[config.mk]
export PLATFORM = asap7
export DESIGN_NAME = imem_loader_flat
export DESIGN_NICKNAME = d
export VERILOG_FILES = /design/src/rtl/imem_loader_if.sv /design/src/rtl/imem_loader.sv /design/src/flat_wrapper.sv
export SDC_FILE = /design/constraint.sdc
export NUM_CORES = 1
export LEC_CHECK = 0
export ABC_CLOCK_PERIOD_IN_PS = 550
export BUFFER_PORTS_ARGS = -buffer_cell BUFx2_ASAP7_75t_R
export CORE_UTILIZATION = 50
export CORNER = BC
export CTS_CLUSTER_DIAMETER = 20
export DETAILED_ROUTE_END_ITERATION = 16
export PLACE_DENSITY = 0.72
export SLEW_MARGIN = 15
export SYNTH_ARGS = -nofsm -noshare
export SYNTH_HDL_FRONTEND = slang
export SYNTH_SLANG_ARGS = --single-unit
[constraint.sdc]
# times in ps, capacitances in fF
create_clock -name clk -period 550 [get_ports clk]
set_clock_uncertainty 10 [all_clocks]
set_input_delay 55 -clock clk [delete_from_list [all_inputs] [get_ports clk]]
set_output_delay 55 -clock clk [all_outputs]
set_load 2 [all_outputs]
[src/rtl/imem_loader_if.sv]
// rtl/imem_loader_if.sv - byte-stream input and instruction-memory write port of the loader
//
// Purpose: groups the byte-stream handshake and the instruction-memory write
//          port so that the loader and its environment share one bundle.
// Signals:
//   rx_valid    byte available on rx_data            (source -> loader)
//   rx_data     stream byte                          (source -> loader)
//   rx_ready    loader accepts byte                  (loader -> source)
//   imem_we     one-cycle write strobe               (loader -> memory)
//   imem_addr   word index of the write              (loader -> memory)
//   imem_wdata  instruction word to write            (loader -> memory)
// Modports: master = stream source / memory side, slave = loader.
interface imem_loader_if #(
  parameter int ADDR_W = 10
) ();
  logic              rx_valid;
  logic [7:0]        rx_data;
  logic              rx_ready;
  logic              imem_we;
  logic [ADDR_W-1:0] imem_addr;
  logic [31:0]       imem_wdata;

  modport master (
    output rx_valid,
    output rx_data,
    input  rx_ready,
    input  imem_we,
    input  imem_addr,
    input  imem_wdata
  );

  modport slave (
    input  rx_valid,
    input  rx_data,
    output rx_ready,
    output imem_we,
    output imem_addr,
    output imem_wdata
  );
endinterface

[src/rtl/imem_loader.sv]
// rtl/imem_loader.sv - length-prefixed byte-stream loader for the instruction memory
//
// Purpose: receives LEN_LO, LEN_HI (16-bit word count N) and then 4*N bytes,
//          assembles little-endian 32-bit words and writes them to consecutive
//          instruction-memory words. The processor is held in reset until the
//          image is completely loaded.
// Optional feature: define IMEM_LOADER_CHECKSUM_EN to expect a trailing XOR
//          checksum byte (XOR of LEN_LO through last data byte); a mismatch
//          ends in the error state.
// Ports:
//   clk            clock, all state changes on posedge
//   rst            asynchronous active-high reset
//   i_start        restart the load from scratch (any state)
//   bus            imem_loader_if.slave: rx_valid/rx_data/rx_ready stream,
//                  imem_we/imem_addr/imem_wdata memory write port
//   o_cpu_rst      processor reset, high until the load is done
//   o_done         image loaded (and checksum verified when enabled)
//   o_error        load failed; sticky until i_start or rst
//   o_words_loaded number of words written so far
module imem_loader #(
  parameter int MEM_DEPTH = 1024,
  parameter int ADDR_W    = 10
) (
  input  logic              clk,
  input  logic              rst,
  input  logic              i_start,
  imem_loader_if.slave      bus,
  output logic              o_cpu_rst,
  output logic              o_done,
  output logic              o_error,
  output logic [ADDR_W:0]   o_words_loaded
);

  typedef enum logic [2:0] {
    S_LEN0,
    S_LEN1,
    S_DATA,
    S_FIN,
`ifdef IMEM_LOADER_CHECKSUM_EN
    S_CSUM,
`endif
    S_DONE,
    S_ERR
  } state_t;

  localparam logic [16:0]   LP_DEPTH = 17'(MEM_DEPTH);
  localparam logic [ADDR_W:0] LP_ONE = (ADDR_W+1)'(1);

  state_t            r_state;
  logic [15:0]       r_len;
  logic [23:0]       r_buf;
  logic [1:0]        r_byte_idx;
  logic [ADDR_W:0]   r_words_loaded;
  logic              r_imem_we;
  logic [ADDR_W-1:0] r_imem_addr;
  logic [31:0]       r_imem_wdata;
  logic              r_done;
  logic              r_error;
  logic              r_cpu_rst;
`ifdef IMEM_LOADER_CHECKSUM_EN
  logic [7:0]        r_csum;
`endif

  logic              w_rx_ready;
  logic              w_fire;
  logic [15:0]       w_len;
  logic              w_len_too_big;
  logic [ADDR_W:0]   w_next_count;
  logic              w_last_word;

  // start has priority over any byte offered in the same cycle.
  always_comb begin
    w_rx_ready = 1'b0;
    case (r_state)
      S_LEN0, S_LEN1, S_DATA: w_rx_ready = 1'b1;
`ifdef IMEM_LOADER_CHECKSUM_EN
      S_CSUM:                 w_rx_ready = 1'b1;
`endif
      default:                w_rx_ready = 1'b0;
    endcase
    if (i_start) begin
      w_rx_ready = 1'b0;
    end
  end

  assign w_fire        = bus.rx_valid & w_rx_ready;
  assign w_len         = {bus.rx_data, r_len[7:0]};
  assign w_len_too_big = {1'b0, w_len} > LP_DEPTH;
  assign w_next_count  = r_words_loaded + LP_ONE;
  // The word count doubles as the write word index: both advance together and
  // the length check keeps it below MEM_DEPTH, so no separate counter is kept.
  assign w_last_word   = (16'(w_next_count) == r_len);

  always_ff @(posedge clk or posedge rst) begin
    if (rst) begin
      r_state        <= S_LEN0;
      r_len          <= '0;
      r_buf          <= '0;
      r_byte_idx     <= '0;
      r_words_loaded <= '0;
      r_imem_we      <= 1'b0;
      r_imem_addr    <= '0;
      r_imem_wdata   <= '0;
      r_done         <= 1'b0;
      r_error        <= 1'b0;
      r_cpu_rst      <= 1'b1;
`ifdef IMEM_LOADER_CHECKSUM_EN
      r_csum         <= '0;
`endif
    end else begin
      r_imem_we <= 1'b0;
      if (i_start) begin
        r_state        <= S_LEN0;
        r_byte_idx     <= '0;
        r_words_loaded <= '0;
        r_done         <= 1'b0;
        r_error        <= 1'b0;
        r_cpu_rst      <= 1'b1;
`ifdef IMEM_LOADER_CHECKSUM_EN
        r_csum         <= '0;
`endif
      end else begin
        case (r_state)
          S_LEN0: begin
            if (w_fire) begin
              r_len[7:0] <= bus.rx_data;
`ifdef IMEM_LOADER_CHECKSUM_EN
              r_csum     <= bus.rx_data;
`endif
              r_state    <= S_LEN1;
            end
          end

          S_LEN1: begin
            if (w_fire) begin
              r_len[15:8] <= bus.rx_data;
`ifdef IMEM_LOADER_CHECKSUM_EN
              r_csum      <= r_csum ^ bus.rx_data;
`endif
              if (w_len_too_big) begin
                r_state <= S_ERR;
                r_error <= 1'b1;
              end else if (w_len == 16'd0) begin
`ifdef IMEM_LOADER_CHECKSUM_EN
                r_state   <= S_CSUM;
`else
                r_state   <= S_DONE;
                r_done    <= 1'b1;
                r_cpu_rst <= 1'b0;
`endif
              end else begin
                r_state <= S_DATA;
              end
            end
          end

          S_DATA: begin
            if (w_fire) begin
`ifdef IMEM_LOADER_CHECKSUM_EN
              r_csum     <= r_csum ^ bus.rx_data;
`endif
              r_byte_idx <= r_byte_idx + 2'd1;
              case (r_byte_idx)
                2'd0: r_buf[7:0]   <= bus.rx_data;
                2'd1: r_buf[15:8]  <= bus.rx_data;
                2'd2: r_buf[23:16] <= bus.rx_data;
                default: begin
                  r_imem_we      <= 1'b1;
                  r_imem_wdata   <= {bus.rx_data, r_buf};
                  r_imem_addr    <= r_words_loaded[ADDR_W-1:0];
                  r_words_loaded <= w_next_count;
                  if (w_last_word) begin
`ifdef IMEM_LOADER_CHECKSUM_EN
                    r_state <= S_CSUM;
`else
                    r_state <= S_FIN;
`endif
                  end
                end
              endcase
            end
          end

          // Single settling cycle so done trails the last write strobe.
          S_FIN: begin
            r_state   <= S_DONE;
            r_done    <= 1'b1;
            r_cpu_rst <= 1'b0;
          end

`ifdef IMEM_LOADER_CHECKSUM_EN
          S_CSUM: begin
            if (w_fire) begin
              if (bus.rx_data == r_csum) begin
                r_state   <= S_DONE;
                r_done    <= 1'b1;
                r_cpu_rst <= 1'b0;
              end else begin
                r_state <= S_ERR;
                r_error <= 1'b1;
              end
            end
          end
`endif

          default: begin
            // DONE and ERR hold until start or rst.
          end
        endcase
      end
    end
  end

  assign bus.rx_ready    = w_rx_ready;
  assign bus.imem_we     = r_imem_we;
  assign bus.imem_addr   = r_imem_addr;
  assign bus.imem_wdata  = r_imem_wdata;
  assign o_cpu_rst       = r_cpu_rst;
  assign o_done          = r_done;
  assign o_error         = r_error;
  assign o_words_loaded  = r_words_loaded;

endmodule

[src/flat_wrapper.sv]
// flat-port wrapper written by rule: the top's interface ports become plain ports
module imem_loader_flat 
#(
  parameter int MEM_DEPTH = 1024,
  parameter int ADDR_W    = 10
)
  (clk, rst, i_start, o_cpu_rst, o_done, o_error, o_words_loaded, bus_rx_valid, bus_rx_data, bus_rx_ready, bus_imem_we, bus_imem_addr, bus_imem_wdata);
  imem_loader_if #(.ADDR_W(ADDR_W)) bus_i ();
  input  logic clk;
  input  logic rst;
  input  logic i_start;
  output logic o_cpu_rst;
  output logic o_done;
  output logic o_error;
  output logic [ADDR_W:0] o_words_loaded;
  input wire logic [$bits(bus_i.rx_valid)-1:0] bus_rx_valid;
  input wire logic [$bits(bus_i.rx_data)-1:0] bus_rx_data;
  output wire logic [$bits(bus_i.rx_ready)-1:0] bus_rx_ready;
  output wire logic [$bits(bus_i.imem_we)-1:0] bus_imem_we;
  output wire logic [$bits(bus_i.imem_addr)-1:0] bus_imem_addr;
  output wire logic [$bits(bus_i.imem_wdata)-1:0] bus_imem_wdata;
  assign bus_i.rx_valid = bus_rx_valid;
  assign bus_i.rx_data = bus_rx_data;
  assign bus_rx_ready = bus_i.rx_ready;
  assign bus_imem_we = bus_i.imem_we;
  assign bus_imem_addr = bus_i.imem_addr;
  assign bus_imem_wdata = bus_i.imem_wdata;
  imem_loader #(.MEM_DEPTH(MEM_DEPTH), .ADDR_W(ADDR_W)) u_core (.clk(clk), .rst(rst), .i_start(i_start), .bus(bus_i), .o_cpu_rst(o_cpu_rst), .o_done(o_done), .o_error(o_error), .o_words_loaded(o_words_loaded));
endmodule
; ---- After elaboration in Yosys (flattened, before gate mapping)
; Cells that the tools add are included.
[word_totals]
register_bits = 102
input_bits = 12
word_cells = 92
output_inout_bits = 58
[op_classes]
addsub = 2
n_bitwise = 3
reduce_logical = 22
order_cmp = 1
eq_ne = 14
muxes = 36
[ops]
columns = op, n
row1 = two-way mux 11 bit, 4
row2 = two-way mux 3 bit, 8
row3 = AND reduction 4 bit, 5
row4 = two-way mux 1 bit, 18
row5 = equality test 11 x 16 -> 1 bit, 1
row6 = greater-than comparator 16 x 11 -> 1 bit (second input constant), 1
row7 = logical NOT 16 bit, 1
row8 = != test 3 x 2 -> 1 bit (second input constant), 5
row9 = case mux 3 bit (4 select lines), 1
row10 = AND reduction 3 bit, 4
row11 = adder 11 x 1 -> 11 bit (second input constant), 1
row12 = nonzero test 2 bit, 4
row13 = equality test 3 x 2 -> 1 bit (second input constant), 2
row14 = two-way mux 2 bit, 3
row15 = != test 3 bit (second input constant), 2
row16 = AND reduction 6 bit, 1
row17 = OR reduction 3 bit, 2
row18 = nonzero test 5 bit, 1
row19 = case mux 1 bit (2 select lines), 2
row20 = equality test 3 x 1 -> 1 bit (second input constant), 1
row21 = logical NOT 3 bit, 1
row22 = nonzero test 3 bit, 1
row23 = adder 2 x 1 -> 2 bit (second input constant), 1
row24 = equality test 2 x 1 -> 1 bit (second input constant), 1
row25 = 6 further kinds, 7

; ---- Depth between registers and ports, before layout
; Gate-level depths: netlist of the first run.
[logic_depth]
word_depth = 8
depth_mapped = 10
mapped_depth_nobuf = 7

; ---- Worst setup path before layout of the first run
; No wires, ideal clock.
[synth_timing]
path_type = register to register
startpoint = register u_core.r_words_loaded[2] (netlist: u_core.o_words_loaded[2])
endpoint = register u_core.r_state[1]
required_ps = 525.3
period_less_slack_ps = 237.4
setup_ps = 14.7
arrival_time_ps = 212.7
setup_slack_ps = 312.6
stages_incl_launch_ff = 8
n_path_buf = 1
path_cell_list = DFFASRHQNx1 OR4x1 BUFx6f OR3x2 XNOR2x1 AND5x1 AO31x2 AO22x2
[synth_between]
elab_chain_cells = 4
[synth_lines]
columns = item, line
row1 = from (decl), imem_loader.sv:53  ; logic [ADDR_W:0] r_words_loaded;
row2 = from (signal assigned), imem_loader.sv:171  ; r_words_loaded <= w_next_count;
row3 = adder 11 x 1 -> 11 bit, imem_loader.sv:89  ; assign w_next_count = r_words_loaded + LP_ONE;
row4 = equality test 11 x 16 -> 1 bit, imem_loader.sv:92  ; assign w_last_word = (16'(w_next_count) == r_len);
row5 = != test 3 x 2 -> 1 bit (no source line), --
row6 = AND reduction 6 bit (no source line), --
row7 = to (signal assigned), imem_loader.sv:96  ; r_state <= S_LEN0;
row8 = to (signal assigned), imem_loader.sv:113  ; r_state <= S_LEN0;
row9 = to (signal assigned), imem_loader.sv:130  ; r_state <= S_LEN1;
row10 = to (decl), imem_loader.sv:49  ; state_t r_state;
; No other way between the ends.
; A chain may end at the register's enable or synchronous reset.

; ---- Final worst setup path of the first run
[layout_timing]
startpoint = register u_core.r_state[1]
endpoint = register u_core.r_imem_wdata[21] (netlist: u_core.bus.imem_wdata[21])
[layout_between]
elab_chain_cells = 6
elab_cells_between_ends = 8
cone_classes = 2 x eq/ne / 2 x mux / 1 x bitwise / 3 x reduce/logical
[layout_lines]
columns = item, line
row1 = equality test 3 x 1 -> 1 bit (tied with other cells), imem_loader.sv:74  ; case (r_state)
row2 = OR reduction 3 bit, imem_loader.sv:74
row3 = two-way mux 1 bit, imem_loader.sv:74
row4 = two-way mux 1 bit, imem_loader.sv:81  ; if (i_start) begin
row5 = bitwise AND 1 bit, imem_loader.sv:86  ; assign w_fire = bus.rx_valid & w_rx_ready;
row6 = AND reduction 4 bit (no source line) (*), --
row7 = to (signal assigned), imem_loader.sv:169  ; r_imem_wdata <= {bus.rx_data, r_buf};
row8 = to (decl), imem_loader.sv:56  ; logic [31:0] r_imem_wdata;
; Mark *: on every way between the ends. The rest lies on a longest branch, timed or not.

==> flow_metrics.tcl, run 1 <==
set metrics [dict create \
    status "finished clean" \
    hpwlAfterDp_microns 1010 \
    coreArea_sq_um 149 \
    grt_max_degree 56 \
    wl_microns 1430 \
    place_congestion 0.546 \
    grt.overflow.total 0 \
    postCtsHoldBufs 0 \
    worst_slew_pin_slew_ps 175 \
    die_w_microns 14.3 \
    fin_hold_ws_ps 5.28 \
    synthXorXnorAreaFrac 0.0430 \
    grt_pass1_vias 4369 \
    yosys.area_share.simple 0.191 \
    yosysTopAreaCell "DFFASRHQNx1" \
    p_per_area_nw_per_um2 5980 \
    fin_cells 753 \
    synth_comb_area_leader "simple AND/OR/NAND/NOR gates" \
    port-buffer-count 69 \
    max_cap_violations 0 \
    synth-seq-cells 102 \
    dieArea_sq_um 205 \
    clock_path_buffers 2 \
    drv_slew 0 \
    gr-usage-all-layers 0.0856 \
    critical-path-max-stage-delay_ps 81 \
    synth.distinct_cells 39 \
    nFillCells 802 \
    fin_nets 672 \
    cts_tree "done" \
    fmax_mhz 2780 \
    syn_area_per_cell_sq_um 0.149 \
    cp.arrival_ps 386 \
    seq_area_sq_um 38.7 \
    yosysWarnings 1 \
    critPathSlowestCell "OR5x1" \
    cp_cell_sequence "OR5x1 > OR2x6 > INVx2 > BUFx3 > OA21x2" \
    row_count 45 \
    h-tree-depth 3 \
    ioPinCount 70 \
    rsz0062_at_grt "false" \
    worstPathRequired_ps 576 \
    drc 0 \
    setup_tns_ps 0 \
    peakVddDrop_mv 2.04 \
    via_per_inst 6.69 \
    cts.sink_count 102 \
    fin_crit_ps 360 \
    die_h_microns 14.3 \
    postCtsSetupBuffers 0 \
    crit_buf_inv 2 \
    synthTopCellsByArea "DFFASRHQNx1 51%, OA21x2 12%, NAND2x1 8.2%" \
    cp_max_fo 55 \
    grt_pass1_wl_microns 2240 \
    num_antenna_cells 0 \
    endpoint_kind "flop" \
    critPathLaunchType "flop" \
    first_pass_iters 4 \
    synth_compound_area_frac 0.169 \
    critical_path.top_delay_family "simple AND/OR/NAND/NOR gates" \
    hp-class "primary input to flop" \
    drive_gt1_frac 0.329 \
    setup_violations 0 \
    slew_headroom 0.454 \
    ant_nets 0 \
    dpl.cell_count 739 \
    synth_cells 510 \
    ctsResizeCount 0 \
    yosysTopAreaCellShare 0.509 \
    cts-buffers-inserted 9 \
    finalHoldViolCount 0 \
    yosys.area_share.adder 0 \
    start_util 0.510 \
    clkSlewWorstSetupHoldPaths_ps 22 \
    synth_area_sq_um 76.0 \
    path_class "flop to flop" \
    drt-initial-drc-count 102 \
    clock_latency_ps 50 \
    multiInputGateArea_sq_um 30.6 \
    wl_per_cell_microns 1.90 \
    syn2layout_area_growth_pct 14.2 \
    ctsRootBufferMaster "BUFx4" \
    leakage_nw 45.7 \
    num_vias 5034 \
    min_period_over_period 0.655 \
    yosysSeqAreaShare 0.509 \
]
## flip-flops by register name (all words and copies together) (netlist names)
register,count
u_core.r_len,16
u_core.r_state,3
u_core.r_byte_idx,2
u_core.o_error,1
u_core.o_words_loaded,11
u_core.bus.imem_wdata,32
u_core.r_buf,24
u_core.o_done,1
u_core.bus.imem_addr,10
u_core.bus.imem_we,1
u_core.o_cpu_rst,1
## worst reg2reg max path, stage delays in order, from the launching register on
cell	delay, ps
DFFASRHQNx1	71
OR5x1	81
OR2x6	44
INVx2	68
BUFx3	47
OA21x2	25
## synthesized netlist by cell type, drive strengths merged
library cell	n
OAI22	1
XNOR2	16
AOI211	1
NOR2	13
AND4	5
OA21	88
OR3	25
BUF	34
NAND2	71
AOI21	7
AO32	4
AND5	5
AO221	1
AND2	9
OR5	3
AO21	9
OR4	12
OR2	7
AO22	1
TIEHI	1
AO31	1
XOR2	4
OA211	2
OAI21	6
AND3	4
NAND3	2
INV	76
DFFASRHQN	102
## report_power, final
| part | switching (W) | leakage, nW | internal (W) |
|---|---|---|---|
| Combinational | 0.0000514 | 32.9 | 0.0000593 |
| Sequential | 0.0000245 | 11.4 | 0.000222 |
| Clock | 0.0000907 | 1.36 | 0.0000705 |
## final timing paths
path | startpoint | to | slack (ps) | cells past startpoint
worst max-delay path | u_core.r_state[1] | u_core.bus.imem_wdata[21] | 190 | 5
worst min-delay path | i_start | u_core.o_error | 5 | 2
worst max register to register | u_core.r_state[1] | u_core.bus.imem_wdata[21] | 190 | 5
worst min register to register | u_core.o_cpu_rst | u_core.o_cpu_rst | 29 | 1
max in group asynchronous | rst | u_core.bus.imem_wdata[20] | 405 | 3
min in group asynchronous | rst | u_core.o_words_loaded[5] | 20 | 2
## cell type report
class,count,area share
tap,90,0.0303
multi-input combinational,297,0.353
clock buffer,12,0.0173
tie,102,0.0514
timing repair buffer,72,0.0610
clock inverter,2,0.00219
sequential,102,0.446
inverter,76,0.0388
## routing by layer
layer	up-vias	global-route usage	wire [microns]
M1	1838	-	-
M2	2828	0.207	545
M3	310	0.162	683
M4	58	0.0228	154
M5	0	0.0297	45
M6	0	0	0
M7	-	0	0
## logic make-up after synthesis
| kind of cell | after synthesis |
|---|---|
| DFF | 102 |
| AOI/OAI and AO/OA | 121 |
| xor gates and xnor gates | 20 |
| buffers and inverters | 110 |
| other | 1 |
| and+or+nand+nor | 156 |
## stage by stage
stage | worst slack [ps] | total power, W | util | cell area, sq um
floorplan | 218 | 0.000350 | - | 80.4
global placement | 190 | 0.000361 | 0.571 | 85.0
detailed placement | 188 | 0.000363 | 0.571 | 85.0
CTS | 190 | 0.000521 | 0.582 | 86.7
global route | 178 | 0.000535 | 0.582 | 86.7
finish | 190 | 0.000519 | 0.582 | 86.7
## cell usage in the layout (no fill, tap or decap), types with 5 or more instances in the layout
cell         instances
AND2x2               8
AND4x1               5
AND5x1               5
AO21x1               8
AOI21x1              7
BUFx2               69
BUFx4                9
DFFASRHQNx1        102
INVx1               73
NAND2x1             71
NOR2x1              12
OA21x2              88
OAI21x1              6
OR2x2                6
OR3x1               24
OR4x1               10
TIEHIx1            102
XNOR2x2             12
Note: power is estimated with default switching activity, not from simulation.
==> run 2, diff against run 1 <==
--- a/config.mk
+++ b/config.mk
@@ -5,7 +5,7 @@
 export SDC_FILE = /design/constraint.sdc
 export NUM_CORES = 1
 export LEC_CHECK = 0
-export ABC_CLOCK_PERIOD_IN_PS = 550
+export ABC_CLOCK_PERIOD_IN_PS = 360
 export BUFFER_PORTS_ARGS = -buffer_cell BUFx2_ASAP7_75t_R
 export CORE_UTILIZATION = 50
 export CORNER = BC
==> constraint.sdc (replaced) <==
# times in ps, capacitances in fF
create_clock -name clk -period 360 [get_ports clk]
set_clock_uncertainty 10 [all_clocks]
set_input_delay 36 -clock clk [delete_from_list [all_inputs] [get_ports clk]]
set_output_delay 36 -clock clk [all_outputs]
set_load 2 [all_outputs]
==> flow_metrics.tcl, run 2 (synthesized netlist as in run 1, its figures left out) <==
set metrics [dict create \
    p_switching_w 0.000264 \
    ant_nets 0 \
    min_period_over_period 0.765 \
    worst_slew_pin_slew_ps 115 \
    num_antenna_cells 0 \
    p_per_area_nw_per_um2 9110 \
    grt.overflow.total 0 \
    ctsRootBufferMaster "BUFx4" \
    combPwrFrac 0.214 \
    layout_common_cells "102 x DFFASRHQNx1, 102 x TIEHIx1, 88 x OA21x2, 79 x BUFx2, 73 x INVx1" \
    first_pass_iters 4 \
    cts_tree "done" \
    peakVddDrop_mv 2.47 \
    h-tree-depth 3 \
    hpwlAfterDp_microns 1010 \
    status "finished clean" \
    path_class "flop to flop" \
    hp-class "primary input to flop" \
    start_util 0.510 \
    port-buffer-count 69 \
    drive_gt1_frac 0.344 \
    internal-power_w 0.000537 \
    cts-buffers-inserted 9 \
    die_w_microns 14.3 \
    power_frac_clock 0.315 \
    ctsResizeCount 0 \
    largest_reg_flops 32 \
    setup_violations 0 \
    clock_path_buffers 2 \
    postCtsHoldBufs 9 \
    ioPinCount 70 \
    syn2layout_area_growth_pct 15.7 \
    postCtsSetupBuffers 0 \
    worstPathRequired_ps 387 \
    drt-initial-drc-count 118 \
    place_ws_ps 92.6 \
    rsz0062_at_grt "false" \
    fmax_mhz 3630 \
    endpoint_kind "flop" \
    max_cap_violations 0 \
    setup_tns_ps 0 \
    dieArea_sq_um 205 \
    row_count 45 \
    clock_latency_ps 49 \
    grt_pass1_vias 4659 \
    clkSlewWorstSetupHoldPaths_ps 23 \
    fin_crit_ps 275 \
    gr-usage-all-layers 0.0874 \
    wl_per_cell_microns 1.87 \
    finalHoldViolCount 0 \
    critPathLaunchType "flop" \
    grt_max_degree 61 \
    leakage_nw 46.7 \
    fin_nets 685 \
    slew_headroom 0.640 \
    die_h_microns 14.3 \
    drv_slew 0 \
    via_per_inst 6.58 \
    grt_pass1_wl_microns 2320 \
    num_vias 5057 \
    worst_slack_ps 84.7 \
    cp.arrival_ps 302 \
    wl_microns 1440 \
    cts.sink_count 102 \
    p_sw_frac 0.330 \
    seq_power_share 0.470 \
    drc 0 \
    cp_max_fo 10 \
    coreArea_sq_um 149 \
    place_congestion 0.573 \
]
==> run 2: metal layers <==
layer | share of wire | up-vias | wire length (microns) | global-route usage
M1 | - | 1868 | - | -
M7 | 0 | - | 0 | 0
M3 | 0.49 | 295 | 702 | 0.170
M4 | 0.097 | 50 | 139 | 0.0191
M2 | 0.38 | 2844 | 551 | 0.211
M5 | 0.029 | 0 | 42 | 0.0293
M6 | 0 | 0 | 0 | 0
==> run 2: power groups by stage <==
stage	Clock, W	Sequential, W	Combinational, W
after global placement	0	0.000386	0.000167
final	0.000252	0.000377	0.000172
after global routing	0.000265	0.000379	0.000180
after floorplan	0	0.000382	0.000152
after CTS	0.000254	0.000377	0.000171
after detailed placement	0	0.000387	0.000168
==> run 2: area by class of cell <==
class                   instances  area [sq um]
clock buffers                  12          1.44
clock inverters                 4         0.350
fillers                       782          61.0
inverters                      76          3.37
multi-input cells             297          30.6
flip-flops and latches        102          38.7
well taps                      90          2.62
tie cells                     102          4.46
repair buffers                 85          6.34
==> run 2: worst paths after layout <==
check | startpoint | end | slack [ps] | cells past startpoint
max | u_core.o_words_loaded[0] | u_core.r_state[1] | 85 | 6
min | bus_rx_data[2] | u_core.r_len[2] | 4 | 2
min reg2reg | u_core.bus.imem_addr[1] | u_core.bus.imem_addr[1] | 29 | 1
min in group asynchronous | rst | u_core.bus.imem_wdata[22] | 7 | 3
max reg2reg | u_core.o_words_loaded[0] | u_core.r_state[1] | 85 | 6
max in group asynchronous | rst | u_core.r_state[1] | 243 | 4
==> run 2: critical path, stage by stage, from the launching register on <==
cell         delay, ps
DFFASRHQNx1         71
OR4x1               56
OR3x2               39
XNOR2x1             16
AND5x1              33
AO31x2              18
AO22x2              16
==> run 2: through the flow <==
stage	area [sq um]	util	power, W	instances	hold WS [ps]
final	87.9	0.590	0.000801	768	4.37
after global routing	87.9	0.590	0.000823	768	2.62
after CTS	87.8	0.590	0.000801	767	1.07
after detailed placement	85.4	0.573	0.000555	742	29.3
after global placement	85.4	0.573	0.000553	742	29.0
after floorplan	80.4	-	0.000535	611	21.7
